## src/rtl/systolic_feeder.sv

```systemverilog
// Feeder for a weight-stationary systolic array: loads N column weight vectors, streams
// diagonally skewed activation vectors, then drains the skew. Optional: SYSTOLIC_FEEDER_STALL_CNT_EN.
module systolic_feeder #(
    parameter int N      = 4,
    parameter int DATA_W = 8,
    parameter int CNT_W  = 16
) (
    input  logic                clk,
    input  logic                rst,
    input  logic                start,
    input  logic [CNT_W-1:0]    vec_count,
    input  logic                w_valid,
    output logic                w_ready,
    input  logic [N*DATA_W-1:0] w_data,
    input  logic                d_valid,
    output logic                d_ready,
    input  logic [N*DATA_W-1:0] d_data,
    output logic [N-1:0]        load_weights,
    output logic [N*DATA_W-1:0] weights_out,
    output logic [N*DATA_W-1:0] data_out,
    output logic [N-1:0]        valid_out,
    output logic                busy,
    output logic                done
`ifdef SYSTOLIC_FEEDER_STALL_CNT_EN
    ,
    output logic [CNT_W-1:0]    stall_cycles
`endif
);
    localparam int COL_W = (N > 1) ? $clog2(N) : 1;
    localparam logic [COL_W-1:0] LAST_COL = COL_W'(N - 1);

    typedef enum logic [1:0] {IDLE, LOAD_W, STREAM, FLUSH} state_t;

    state_t              state_reg, state_next;
    logic [COL_W-1:0]    col_reg, col_next;
    logic [CNT_W-1:0]    cnt_reg, cnt_next;
    logic [N-1:0]        load_reg, load_next;
    logic [N*DATA_W-1:0] wout_reg, wout_next;
    logic                done_reg, done_next;
    logic                d_accept;

    always_ff @(posedge clk or negedge rst) begin
        if (!rst) begin
            state_reg <= IDLE;
            col_reg   <= '0;
            cnt_reg   <= '0;
            load_reg  <= '0;
            wout_reg  <= '0;
            done_reg  <= 1'b0;
        end else begin
            state_reg <= state_next;
            col_reg   <= col_next;
            cnt_reg   <= cnt_next;
            load_reg  <= load_next;
            wout_reg  <= wout_next;
            done_reg  <= done_next;
        end
    end

    // col_reg indexes the weight column in LOAD_W and counts drain cycles in FLUSH
    always_comb begin
        state_next = state_reg;
        col_next   = col_reg;
        cnt_next   = cnt_reg;
        load_next  = '0;
        wout_next  = wout_reg;
        done_next  = 1'b0;
        w_ready    = 1'b0;
        d_ready    = 1'b0;
        d_accept   = 1'b0;
        case (state_reg)
            IDLE: begin
                if (start) begin
                    state_next = LOAD_W;
                    col_next   = '0;
                    cnt_next   = vec_count;
                end
            end
            LOAD_W: begin
                w_ready = 1'b1;
                if (w_valid) begin
                    load_next[col_reg] = 1'b1;
                    wout_next          = w_data;
                    col_next           = col_reg + 1'b1;
                    if (col_reg == LAST_COL) begin
                        col_next   = '0;
                        state_next = (cnt_reg != '0) ? STREAM : FLUSH;
                    end
                end
            end
            STREAM: begin
                d_ready  = 1'b1;
                d_accept = d_valid;
                if (d_valid) begin
                    cnt_next = cnt_reg - 1'b1;
                    if (cnt_reg == CNT_W'(1)) begin
                        state_next = FLUSH;
                    end
                end
            end
            FLUSH: begin
                if (col_reg == LAST_COL) begin
                    state_next = IDLE;
                    done_next  = 1'b1;
                    col_next   = '0;
                end else begin
                    col_next = col_reg + 1'b1;
                end
            end
            default: state_next = IDLE;
        endcase
    end

    // Row gi: stage-0 register plus gi extra delay registers; shifts every cycle
    for (genvar gi = 0; gi < N; gi++) begin : g_row
        logic [DATA_W-1:0] pipe_data_reg [0:gi];
        logic [gi:0]       pipe_valid_reg;

        always_ff @(posedge clk or negedge rst) begin
            if (!rst) begin
                for (int k = 0; k <= gi; k++) begin
                    pipe_data_reg[k] <= '0;
                end
                pipe_valid_reg <= '0;
            end else begin
                pipe_data_reg[0]  <= d_accept ? d_data[gi*DATA_W +: DATA_W] : '0;
                pipe_valid_reg[0] <= d_accept;
                for (int k = 1; k <= gi; k++) begin
                    pipe_data_reg[k]  <= pipe_data_reg[k-1];
                    pipe_valid_reg[k] <= pipe_valid_reg[k-1];
                end
            end
        end

        assign data_out[gi*DATA_W +: DATA_W] = pipe_data_reg[gi];
        assign valid_out[gi]                 = pipe_valid_reg[gi];
    end

`ifdef SYSTOLIC_FEEDER_STALL_CNT_EN
    logic [CNT_W-1:0] stall_reg;

    always_ff @(posedge clk or negedge rst) begin
        if (!rst) begin
            stall_reg <= '0;
        end else if (state_reg == IDLE && start) begin
            stall_reg <= '0;
        end else if (state_reg == STREAM && !d_valid && stall_reg != '1) begin
            stall_reg <= stall_reg + 1'b1;
        end
    end

    assign stall_cycles = stall_reg;
`endif

    assign load_weights = load_reg;
    assign weights_out  = wout_reg;
    assign busy         = (state_reg != IDLE);
    assign done         = done_reg;

endmodule

```

## config.mk

```make
export PLATFORM = ihp-sg13g2
export DESIGN_NAME = systolic_feeder
export DESIGN_NICKNAME = d
export VERILOG_FILES = /design/src/rtl/systolic_feeder.sv
export SDC_FILE = /design/constraint.sdc
export NUM_CORES = 1
export LEC_CHECK = 0
export ABC_AREA = 0
export BUFFER_PORTS_ARGS = -buffer_cell sg13g2_buf_2
export CAP_MARGIN = 10
export CORE_MARGIN = 20
export CORE_UTILIZATION = 56
export DETAILED_ROUTE_END_ITERATION = 8
export PLACE_DENSITY = 0.95
export RECOVER_POWER = 100
export SLEW_MARGIN = 0
export SYNTH_ARGS = -nofsm -noshare
export SYNTH_HDL_FRONTEND = slang
export SYNTH_SLANG_ARGS = --single-unit
```

## constraint.sdc

```tcl
create_clock -name clk -period 2.4 [get_ports clk]
set_input_delay 0.12 -clock clk [delete_from_list [all_inputs] [get_ports clk]]
set_output_delay 0.12 -clock clk [all_outputs]
set_load 0.005 [all_outputs]
```

* Word level (Yosys, flattened, before mapping)
Index checks and enable logic that the tools add are counted.
** Storage, ports and cells
- Output and inout bits :: 76
- Bits of input ports :: 85
- Word-level logic and storage cells :: 73
- Flip-flop bits (word level) :: 147
** Operators by class
- Mux-type cells :: 28
- $add $sub $neg :: 2
- Reduce and logical (&&, ||, !) cells :: 10
- Equality and inequality tests :: 11
- Magnitude comparators :: 2
** Operators by type and width (count)
- two-way mux 16 bit :: 2
- two-way mux 8 bit :: 4
- case mux 16 bit (2 select lines) :: 1
- two-way mux 2 bit :: 9
- == test 16 x 1 -> 1 bit (second input constant) :: 1
- nonzero test 16 bit :: 1
- subtractor 16 x 1 -> 16 bit (second input constant) :: 1
- inequality test 2 bit (second input constant) :: 6
- two-way mux 4 bit :: 2
- case mux 2 bit (4 select lines) :: 1
- two-way mux 1 bit :: 7
- == test 2 bit (second input constant) :: 3
- case mux 2 bit (3 select lines) :: 1
- AND reduction 3 bit :: 2
- AND reduction 6 bit :: 1
- nonzero test 2 bit :: 2
- < comparator 2 x 3 -> 1 bit (second input constant) :: 1
- nonzero test 3 bit :: 1
- adder 2 x 1 -> 2 bit (second input constant) :: 1
- demux 1 bit (select 2 bit) :: 1
- == test 2 x 1 -> 1 bit (second input constant) :: 1
- >= comparator 2 x 1 -> 1 bit (second input constant) :: 1
- logical NOT 2 bit :: 1
- AND reduction 2 bit :: 1
- logical AND 1 bit :: 1

* Depth between registers and ports, before layout
Gate-level depths: netlist (run 1).
- Depth after elaboration :: 6
- Mapped depth :: 7
- Mapped depth without buffers :: 5

* Least setup slack after synthesis (run 1)
OpenSTA, ideal clock, no wires.
- Kind :: register to register
- Start point :: register cnt_reg[0]
- End point :: register cnt_reg[13]
- Period minus slack after synthesis :: 1.016 ns
- Cell stages (with the launch flop) :: 6
- Library setup time :: 0.127 ns
- Setup slack :: 1.384 ns
- Buffers on the path :: 1
- Data arrival time :: 0.889 ns
- Required time :: 2.273 ns
- Cell sequence :: dfrbpq_1 or4_1 buf_4 or4_1 a21o_1 a22oi_1
** Between the ends
- Cells in the longest elaborated chain, start to end :: 3
** RTL lines
- start: declaration :: line 36 : logic [CNT_W-1:0] cnt_reg, cnt_next;
- start signal: assignment :: line 53 : cnt_reg <= cnt_next;
- subtractor 16 x 1 -> 16 bit :: line 95 : cnt_next = cnt_reg - 1'b1;
- two-way mux 16 bit :: line 94 : if (d_valid) begin
- case mux 16 bit (2 select lines) :: line 71 : case (state_reg)
Every way passes these cells. The select of a mux whose other input is x is not followed.
A chain may end at the register's enable or synchronous reset.

* Final worst setup path (run 1)
- Start point :: register cnt_reg[0]
- End point :: register state_reg[0]
** Between the ends
- Cells in the longest elaborated chain, start to end :: 5
- Elaborated cells between the ends (all ways) :: 8
- Classes of those cells :: eq/ne (2); mux (4); reduce/logical (2)
** RTL lines
- nonzero test 16 bit :: line 87 : state_next = (cnt_reg != '0) ? STREAM : FLUSH;
- two-way mux 1 bit :: line 87
- two-way mux 2 bit :: line 85 : if (col_reg == LAST_COL) begin
- two-way mux 2 bit :: line 81 : if (w_valid) begin
- case mux 2 bit (4 select lines) :: line 71
- end signal: assignment :: line 51 : state_reg <= state_next;
- end: declaration :: line 34 : state_t state_reg, state_next;
Several ways; a longest one is shown, not always the timed one. The select of a mux whose other input is x is not followed.

==> metrics.md, run 1 <==
| Metric | Value |
|---|---|
| Peak VDD IR | 7.43 mV |
| CP endpoint kind | flop |
| Clock Sinks | around 140 |
| Internal reg-to-reg setup slack | ~810 ps |
| Netlist Area Pre-Place | 9530 µm² |
| Max-fanout violation count | 1 |
| Worst endpoint required time | about 2700 ps |
| Die Wd | 170 µm |
| TNS Setup | 0 ps |
| Drt drc | 0 |
| Kind of critical path | flop to flop |
| Final worst path period need | approximately 1600 ps |
| #FFs+latches synth | 141 |
| Syn. warnings | 1 |
| Slew Viols, Final | 0 |
| Pwr Total | slightly below 7 mW |
| Syn Area/Cell | 24.4 µm² |
| Multi-input logic area | ~2200 µm² |
| Num tapcells | 0 |
| Worst Tran Pin Value | around 680 ps |
| Max FFs per register | 56 |
| Final ANT Viol Nets | 0 |
| # port buffers | 160 |
| Register area | 6910 µm² |
| Drt first-iter violations | approximately 250 |
| Final Hold Viols | 0 |
| Worst setup SP type | flop |
| Crit-path max FO | 8 |
| Initial Utilization | 0.587 |
| Final nets | roughly 770 |
| Pwr dens | 529 nW/µm² |
| Final hold slack | 23.1 ps |
| Drt pass-1 iters | 4 |
| Resized Gates After CTS | 0 |
| Clock-pin slew on the worst setup and hold paths | 40 ps |
| Final Skew | roughly 11 ps |
| I/O pins | 161 |
| Vias in the first global route | about 4200 |
| Max cap viols | 0 |
| Area grow syn2layout | 36.6% |
| Die area | 29100 µm² |
| Register area share after synthesis | 0.725 |
| Hold_buf cts | slightly above 80 |
| Global-route wire length before repair | around 33 mm |
| Via count | between 4000 and 5000 |
| GRT overflow | 0 |
| Root Driver | buf_4 |
| R2r startpoint | cnt_reg[0]$_DFFE_PN0P_ |
| Setup Viol. Count Final | 0 |
| Initial antenna violation count | 0 |
| RSZ-0062 raised after global routing | false |
| Violated checks | fanout limit |
| Worst min-delay path category | input pin to flop |
| Core Area | 16200 µm² |
| Routability congestion estimate | about 0.56 |
| HPWL after detailed placement | 14.1 mm |
| Global Route Usage Sum | 0.102 |
| Main synth FF type | dfrbpq_1 |
| Clock latency on the worst-skew pair | 430 ps |
| Slew margin rel. | 0.731 |
| Clock buffer depth | 3 |
| Data arrival, critical path | 1860 ps |
| Static Leak | about 320 nW |
| TritonCTS Buffers | slightly below 50 |
| Status | finished, violations left |
| Crit path largest cell delay | 580 ps |
| Tcrit/Tclk final | 0.663 |
| Largest net degree at the start of global routing | 17 |
| Rows | 33 |
| Ratio of cells with drive above 1 in the final layout | 0.196 |
| Final wirelength | 21.8 mm |
| Min-delay src | start |
| Mapped Cells | approximately 390 |
| Worst path slowest cell | nor4_1 |
| Synthesized Nets | roughly 480 |
| Hold path depth | 4 |
| Diode count | 0 |
| Post-CTS Setup Repair Bufs | 0 |
| Crit-path cells | nor4_1 -> nand2_1 -> or2_1 -> a221oi_1 |
| Detailed-route wire length per cell | 31.4 µm |
| CTS tree | built |
| R2R Path End | state_reg[0]$_DFFE_PN0P_ |
| Maximum clock frequency | ~630 MHz |
| Htree depth | 5 |
| Vias per cell | just under 6 |
| Reg2reg path depth | 4 |
| Netlist cell types | 28 |
| Hold Path End | col_reg[0]$_DFFE_PN0P_ |
| Die Ht | 170 µm |
| Fill cells | around 580 |
[power breakdown]
part	internal [mW]	switching (mW)
sequential	3.89	0.237
combinational	0.547	0.535
clock	1.01	0.667
[layout make-up]
class	instances	area share
inverter	12	0.00502
multi-input combinational	195	0.166
sequential	141	0.531
timing repair buffer	284	0.227
clock buffer	49	0.0658
clock inverter	13	0.00544
[worst max-delay path by stage]
stage | end | startpoint | slack [ps]
finish | state_reg[0]$_DFFE_PN0P_ | cnt_reg[0]$_DFFE_PN0P_ | 810
global route | state_reg[0]$_DFFE_PN0P_ | cnt_reg[0]$_DFFE_PN0P_ | 600
CTS | weights_out[19]$_DFFE_PN0P_ | state_reg[0]$_DFFE_PN0P_ | 900
detailed placement | weights_out[2]$_DFFE_PN0P_ | state_reg[0]$_DFFE_PN0P_ | 920
global placement | weights_out[14]$_DFFE_PN0P_ | state_reg[0]$_DFFE_PN0P_ | 1040
floorplan | cnt_reg[13]$_DFFE_PN0P_ | cnt_reg[0]$_DFFE_PN0P_ | 1380
[cell families (layout without fill, tap and decap cells)]
logic type	Yosys count	count (layout)	share of synthesized area
AO/OA/AOI/OAI	56	56	0.0577
buffers and inverters	55	358	0.0470
multiplexers	33	33	0.0628
flip-flops	141	141	0.725
AND/OR/NAND/NOR	106	106	0.108
[routing by layer]
metal	GRT usage	wire [µm]
Metal5	0	0
Metal4	0.00618	836
Metal3	0.131	8190
Metal2	0.292	12800
[synthesized netlist by cell type (2+ instances only)]
library cell	instances	area, µm²
nor4_2	3	65.3
inv_1	10	54.4
inv_2	2	14.5
a21o_1	4	50.8
nand2b_2	2	29.0
nor3_1	10	90.7
a21oi_1	12	109
mux2_1	33	599
or4_1	5	72.6
buf_4	7	102
buf_1	27	196
nand2_1	9	65.3
a22oi_1	9	97.6
and2_1	43	390
nand3_1	7	63.5
nor4_1	2	21.8
nand2b_1	3	27.2
nand4_1	4	43.5
or2_1	4	36.3
dfrbpq_1	141	6910
o21ai_1	29	263
nor2_1	10	72.6
a221oi_1	2	29.0
buf_2	9	81.6
[worst max-delay path, delay by kind of cell, from the launching register on]
| kind | cells | cell delay, ps |
|---|---|---|
| AO/OA/AOI/OAI | 1 | 170 |
| AND/OR/NAND/NOR | 3 | 1050 |
| flip-flops | 1 | 230 |
[stage by stage]
step / cells / util / setup WS, ps / instance area (µm²)
after global routing: 694 / 0.802 / 597 / 13000
after global placement: 550 / 0.672 / 1040 / 10900
after detailed placement: 550 / 0.672 / 922 / 10900
after CTS: 693 / 0.811 / 898 / 13200
final: 694 / 0.802 / 808 / 13000
after floorplan: 391 / - / 1380 / 9530
[cells in the final DEF (no fill, tap or decap), types with 3 or more instances in the layout]
master,count
nand4_1,4
nor2_1,10
a21o_1,4
nand2b_1,3
or2_1,4
or4_1,5
buf_4,33
a21oi_1,12
nor3_1,10
nand2_1,10
nor4_1,3
buf_2,83
and2_1,43
a22oi_1,9
buf_8,16
dlygate4sd3_1,82
dfrbpq_1,141
buf_1,119
o21ai_1,29
inv_1,25
mux2_1,33
nand3_1,7
Note: power is estimated with default switching activity, not from simulation.
==> inputs of run 2 (changes only) <==
- CORE_UTILIZATION: 56 -> 52
- PLACE_DENSITY: 0.95 -> 0.93
- clock period: 2.4 -> 1.6 ns (I/O delays scaled with it)
==> run 2 against run 1 <==
  * The flow still finishes with violations (fanout limit)
  * Non-clock buffer count is 5 higher
  * Register-to-register slack worse by 490 ps
  * Sequential cell count unchanged
  * Critical endpoint is now d_ready
==> metrics.md, run 2 (same netlist as run 1, synthesis figures left out) <==
| Metric | Value |
|---|---|
| Multi-input logic area | ~2200 µm² |
| Via count | between 4000 and 5000 |
| Die Ht | between 150 and 200 µm |
| Crit-path cells | nand2b_2 -> inv_2 -> buf_1 -> buf_1 -> buf_2 |
| Ratio of cells with drive above 1 in the final layout | 0.199 |
| RSZ-0062 raised after global routing | false |
| Core Area | about 18000 µm² |
| Comb power frac | 0.159 |
| Commonest non-fill, non-tap cell in the layout | dfrbpq_1 |
| Most frequent cells in the layout | dfrbpq_1 (141), buf_1 (121), dlygate4sd3_1 (84), buf_2 (84), and2_1 (43) |
| Slew margin rel. | 0.840 |
| Drt first-iter violations | 302 |
| Maximum clock frequency | 673 MHz |
| Global-route wire length before repair | 34.0 mm |
| Clock share of power | 0.246 |
| Worst path slowest cell | dfrbpq_1 |
| Wl on Metal2 | about 13 mm |
| Grt Metal3 use | 0.134 |
| Clock-pin slew on the worst setup and hold paths | around 40 ps |
| Worst setup SP type | flop |
| Final ANT Viol Nets | 0 |
| Drt pass-1 iters | 5 |
| HPWL after detailed placement | roughly 14 mm |
| Top Usage Layer GRT | Metal2 |
| Final worst path period need | about 1500 ps |
| Clock Sinks | around 140 |
| Final Hold Viols | 0 |
| GRT overflow | 0 |
| Max FFs per register | 56 |
| Metal2 Usage GRT | 0.283 |
| Metal4 Use GR | 0.00353 |
| Static Leak | about 400 nW |
| Routability congestion estimate | between 0.5 and 0.6 |
| Final Skew | between 10 and 15 ps |
| Htree depth | 5 |
| Num tapcells | 0 |
| Crit path from | state_reg[1]$_DFFE_PN0P_ |
| Global Route Usage Sum | 0.100 |
| Largest net degree at the start of global routing | 17 |
| Vias per cell | between 5 and 6 |
| Die Wd | approximately 180 µm |
| CP endpoint kind | primary output |
| TNS Setup | 0 ps |
| Internal reg-to-reg setup slack | roughly 320 ps |
| Net Sw Power | about 2.3 mW |
| Drt drc | 0 |
| Peak VDD IR | about 12 mV |
| R2r startpoint | state_reg[0]$_DFFE_PN0P_ |
| Violated checks | fanout limit |
| # port buffers | between 150 and 200 |
| Status | finished, violations left |
| Switching Share | 0.217 |
| Detailed-route wire length per cell | 32.7 µm |
| Crit-path max FO | 8 |
| Metal3 WL | 8.97 mm |
| Root Driver | buf_4 |
| Worst slack at placement | 368 ps |
| Kind of critical path | flop to primary output |
| Initial antenna violation count | 0 |
| Data arrival, critical path | roughly 1400 ps |
| Max-fanout violation count | 1 |
| Initial Utilization | 0.534 |
| Reg2reg path depth | 5 |
| Max cap viols | 0 |
| Crit path largest cell delay | ~270 ps |
| CP dominant cell by count | buf_1 |
| Post-route setup slack | about 110 ps |
| Pint | ~8 mW |
| Die area | about 31000 µm² |
| I/O pins | roughly 160 |
| Rows | 35 |
| Clock buffer depth | 3 |
| Final wirelength | around 23 mm |
| Area grow syn2layout | 37.3% |
| Setup Viol. Count Final | 0 |
| Slew Viols, Final | 0 |
| R2R Path End | weights_out[10]$_DFFE_PN0P_ |
| Final nets | just under 800 |
| Vias in the first global route | ~4300 |
| Fill cells | 729 |
| Finished Layout Cells | 699 |
| Tcrit/Tclk final | 0.929 |
| Diode count | 0 |
| Sequential power share | 0.595 |
| WL Metal4 | approximately 840 µm |
| Worst Tran Pin Value | around 400 ps |
| Register area | between 6000 and 7000 µm² |
| CTS tree | built |
| Post-CTS Setup Repair Bufs | 0 |
| Worst min-delay path category | input pin to asynchronous set/reset pin |
| Placed cell count | between 500 and 600 |
| TritonCTS Buffers | 49 |
| CP endpoint | d_ready |
| Pwr dens | ~800 nW/µm² |
| Clock latency on the worst-skew pair | between 400 and 500 ps |
| Resized Gates After CTS | 0 |
| Worst endpoint required time | around 1500 ps |
run 2: power groups by stage:
stage          logic [mW]  registers, mW  clock network (mW)
5_1_grt              1.81           6.26                2.77
3_3_place_gp         1.51           6.18                   0
6_report             1.66           6.21                2.57
4_1_cts              1.72           6.18                2.56
3_5_place_dp         1.55           6.23                   0
2_1_floorplan       0.889           6.14                   0
run 2: timing repair:
action / 4_1_cts / 5_1_grt
hold endpoints to repair: 87 / 0
hold buffers: 84 / 0
endpoints found under the setup margin: 0 / 0
run 2: area by class of cell:
type | count | share of cell area
multi-input combinational | 195 | 0.166
timing repair buffer | 289 | 0.230
sequential | 141 | 0.528
clock inverter | 13 | 0.00541
inverter | 12 | 0.00513
clock buffer | 49 | 0.0655
run 2: worst max-delay path, delay by kind of cell, from the launching register on:
family,cells,cell delay (ps)
flip-flops,1,270
buffers and inverters,4,550
AND/OR/NAND/NOR,1,170
run 2: worst min-delay path by stage:
stage | from | to | depth (start not counted)
6_report | rst | data_out[27]$_DFF_PN0_ | 2
5_1_grt | rst | data_out[27]$_DFF_PN0_ | 2
4_1_cts | rst | g_row[3].pipe_valid_reg[1]$_DFF_PN0_ | 2
3_5_place_dp | g_row[1].pipe_data_reg[10]$_DFF_PN0_ | data_out[10]$_DFF_PN0_ | 0
3_3_place_gp | g_row[2].pipe_data_reg[11]$_DFF_PN0_ | data_out[19]$_DFF_PN0_ | 0
2_1_floorplan | d_data[0] | g_row[0].pipe_data_reg[0]$_DFF_PN0_ | 1
run 2: layer usage:
metal / vias up / part of all wire
Metal3: 154 / 0.39
Metal2: 1951 / 0.57
Metal5: - / 0.00044
Metal1: 2038 / -
Metal4: 2 / 0.037
run 2: stage by stage:
step | area, µm² | power, mW | hold slack (ps) | utilization
final | 13100 | 10.4 | 114 | 0.733
after floorplan | 9530 | 7.03 | 167 | -
after detailed placement | 10900 | 7.78 | 184 | 0.613
after global routing | 13100 | 10.8 | 154 | 0.733
after CTS | 13200 | 10.5 | 37.0 | 0.742
after global placement | 10900 | 7.68 | 184 | 0.613
==> inputs of run 3 (changes only) <==
- BUFFER_PORTS_ARGS: -buffer_cell sg13g2_buf_2 -> -buffer_cell sg13g2_buf_1
==> run 3 against run 2 <==
  * The flow still finishes with violations (fanout limit)
  * Sequential power about the same
  * Routed wire length decreased by 3.1%
  * Non-clock buffer count decreased by 1
  * Register-to-register slack got worse by 50 ps
==> metrics.md, run 3 (same netlist as run 1, synthesis figures left out) <==
| Metric | Value |
|---|---|
| Die Wd | about 180 µm |
| Final Hold Viols | 0 |
| Cell Area, Placed | ~11000 µm² |
| Core Area | roughly 18000 µm² |
| Post-CTS Setup Repair Bufs | 0 |
| Crit-path max FO | 8 |
| Max cap viols | 0 |
| Pwr dens | roughly 800 nW/µm² |
| Worst min-delay path category | input pin to flop |
| Wl on Metal2 | 12.3 mm |
| Area grow syn2layout | 35.4% |
| Metal3 WL | ~8.8 mm |
| # port buffers | between 150 and 200 |
| Initial antenna violation count | 0 |
| Clock latency on the worst-skew pair | between 400 and 500 ps |
| Max FFs per register | 56 |
| Final ANT Viol Nets | 0 |
| Worst setup SP type | flop |
| Setup Viol. Count Final | 0 |
| Peak VDD IR | approximately 9.4 mV |
| Maximum clock frequency | 740 MHz |
| Diode count | 0 |
| Drt drc | 0 |
| TritonCTS Buffers | 49 |
| Worst endpoint required time | around 1500 ps |
| Vias per cell | around 5.7 |
| WL Metal4 | ~1.0 mm |
| Routability congestion estimate | 0.594 |
| Vias in the first global route | just over 4000 |
| Clock buffer depth | 3 |
| Status | finished, violations left |
| CP endpoint kind | primary output |
| Largest net degree at the start of global routing | 17 |
| Worst Tran Pin Value | between 300 and 400 ps |
| Max-fanout violation count | 1 |
| Ratio of cells with drive above 1 in the final layout | 0.0774 |
| Die Ht | 175 µm |
| Global-route wire length before repair | 32.5 mm |
| Drt first-iter violations | between 200 and 300 |
| Drt pass-1 iters | 4 |
| Clock Sinks | roughly 140 |
| Most frequent cells in the layout | buf_1 (206), dfrbpq_1 (141), dlygate4sd3_1 (82) |
| Final Skew | around 14 ps |
| Final worst path period need | around 1400 ps |
| Kind of critical path | flop to primary output |
| Data arrival, critical path | 1270 ps |
| Root Driver | buf_4 |
| GRT overflow | 0 |
| Global Route Usage Sum | 0.0960 |
| Slew Viols, Final | 0 |
| Clock-pin slew on the worst setup and hold paths | around 40 ps |
| RSZ-0062 raised after global routing | false |
| Static Leak | around 420 nW |
| Hold path depth | 5 |
| Final nets | between 700 and 800 |
| Crit path largest cell delay | ~260 ps |
| CTS tree | built |
| Htree depth | 5 |
| Rows | 35 |
| Reg2reg path depth | 5 |
| Crit-path cells | nand2b_1 -> inv_2 -> buf_1 -> buf_1 |
| HPWL after detailed placement | between 10 and 15 mm |
| Layout Cell Area excl Fill | 12900 µm² |
| Tcrit/Tclk final | 0.845 |
| Resized Gates After CTS | 0 |
| Detailed-route wire length per cell | roughly 32 µm |
| Final wirelength | 22.1 mm |
| I/O pins | around 160 |
| TNS Setup | 0 ps |
| Slew margin rel. | 0.853 |
| Worst path slowest cell | dfrbpq_1 |
| Die area | ~31000 µm² |
| Commonest non-fill, non-tap cell in the layout | buf_1 |
| Via count | approximately 4000 |
| Violated checks | fanout limit |
| Num tapcells | 0 |
| CP dominant cell by count | buf_1 |
| Initial Utilization | 0.534 |
run 3: metal layers:
metal | track usage | share of wire | vias to the layer above
Metal3 | 0.131 | 0.40 | 107
Metal4 | 0.0127 | 0.047 | 0
Metal5 | 0 | 0 | -
Metal1 | - | - | 2034
Metal2 | 0.257 | 0.55 | 1860
run 3: area by class of cell:
class                   count  area (µm²)
flip-flops and latches    141        6910
fillers                   686        4940
repair buffers            288        2830
multi-input cells         195        2160
clock buffers              49         856
clock inverters            13        70.8
inverters                  12        67.1
run 3: path summary, 6_finish.rpt:
kind,from,endpoint,slack [ps]
worst min register to register,g_row[1].pipe_data_reg[8]$_DFF_PN0_,data_out[8]$_DFF_PN0_,190
max in group asynchronous,rst,g_row[3].pipe_data_reg[12]$_DFF_PN0_,560
worst max register to register,state_reg[0]$_DFFE_PN0P_,weights_out[24]$_DFFE_PN0P_,270
worst max-delay path,state_reg[1]$_DFFE_PN0P_,d_ready,250
worst min-delay path,vec_count[11],cnt_reg[11]$_DFFE_PN0P_,20
min in group asynchronous,rst,weights_out[6]$_DFFE_PN0P_,320
run 3: report_power, final:
group | total, mW | internal (mW) | switching, mW
Sequential | 6.20 | 5.83 | 0.370
Combinational | 1.60 | 0.801 | 0.800
Clock | 2.56 | 1.51 | 1.05
run 3: worst max-delay path, delay by kind of cell, from the launching register on:
kind,cells,cell delay (ps)
buf+inv,3,360
flops,1,260
simple gates,1,230
run 3: timing repair:
item / CTS / global route
endpoints found under the hold margin: 84 / 0
hold buffers: 82 / 0
endpoints found under the setup margin: 0 / 0
run 3: through the flow:
| stage | power (mW) | utilization | hold WS, ps | cells | worst slack [ps] |
|---|---|---|---|---|---|
| after floorplan | 7.03 | - | 167 | 391 | 584 |
| after global placement | 7.55 | 0.597 | 184 | 554 | 412 |
| after CTS | 10.3 | 0.724 | 1.43 | 698 | 309 |
| after detailed placement | 7.67 | 0.597 | 184 | 554 | 344 |
| after global routing | 10.7 | 0.723 | 16.6 | 698 | 132 |
| final | 10.4 | 0.723 | 15.3 | 698 | 248 |
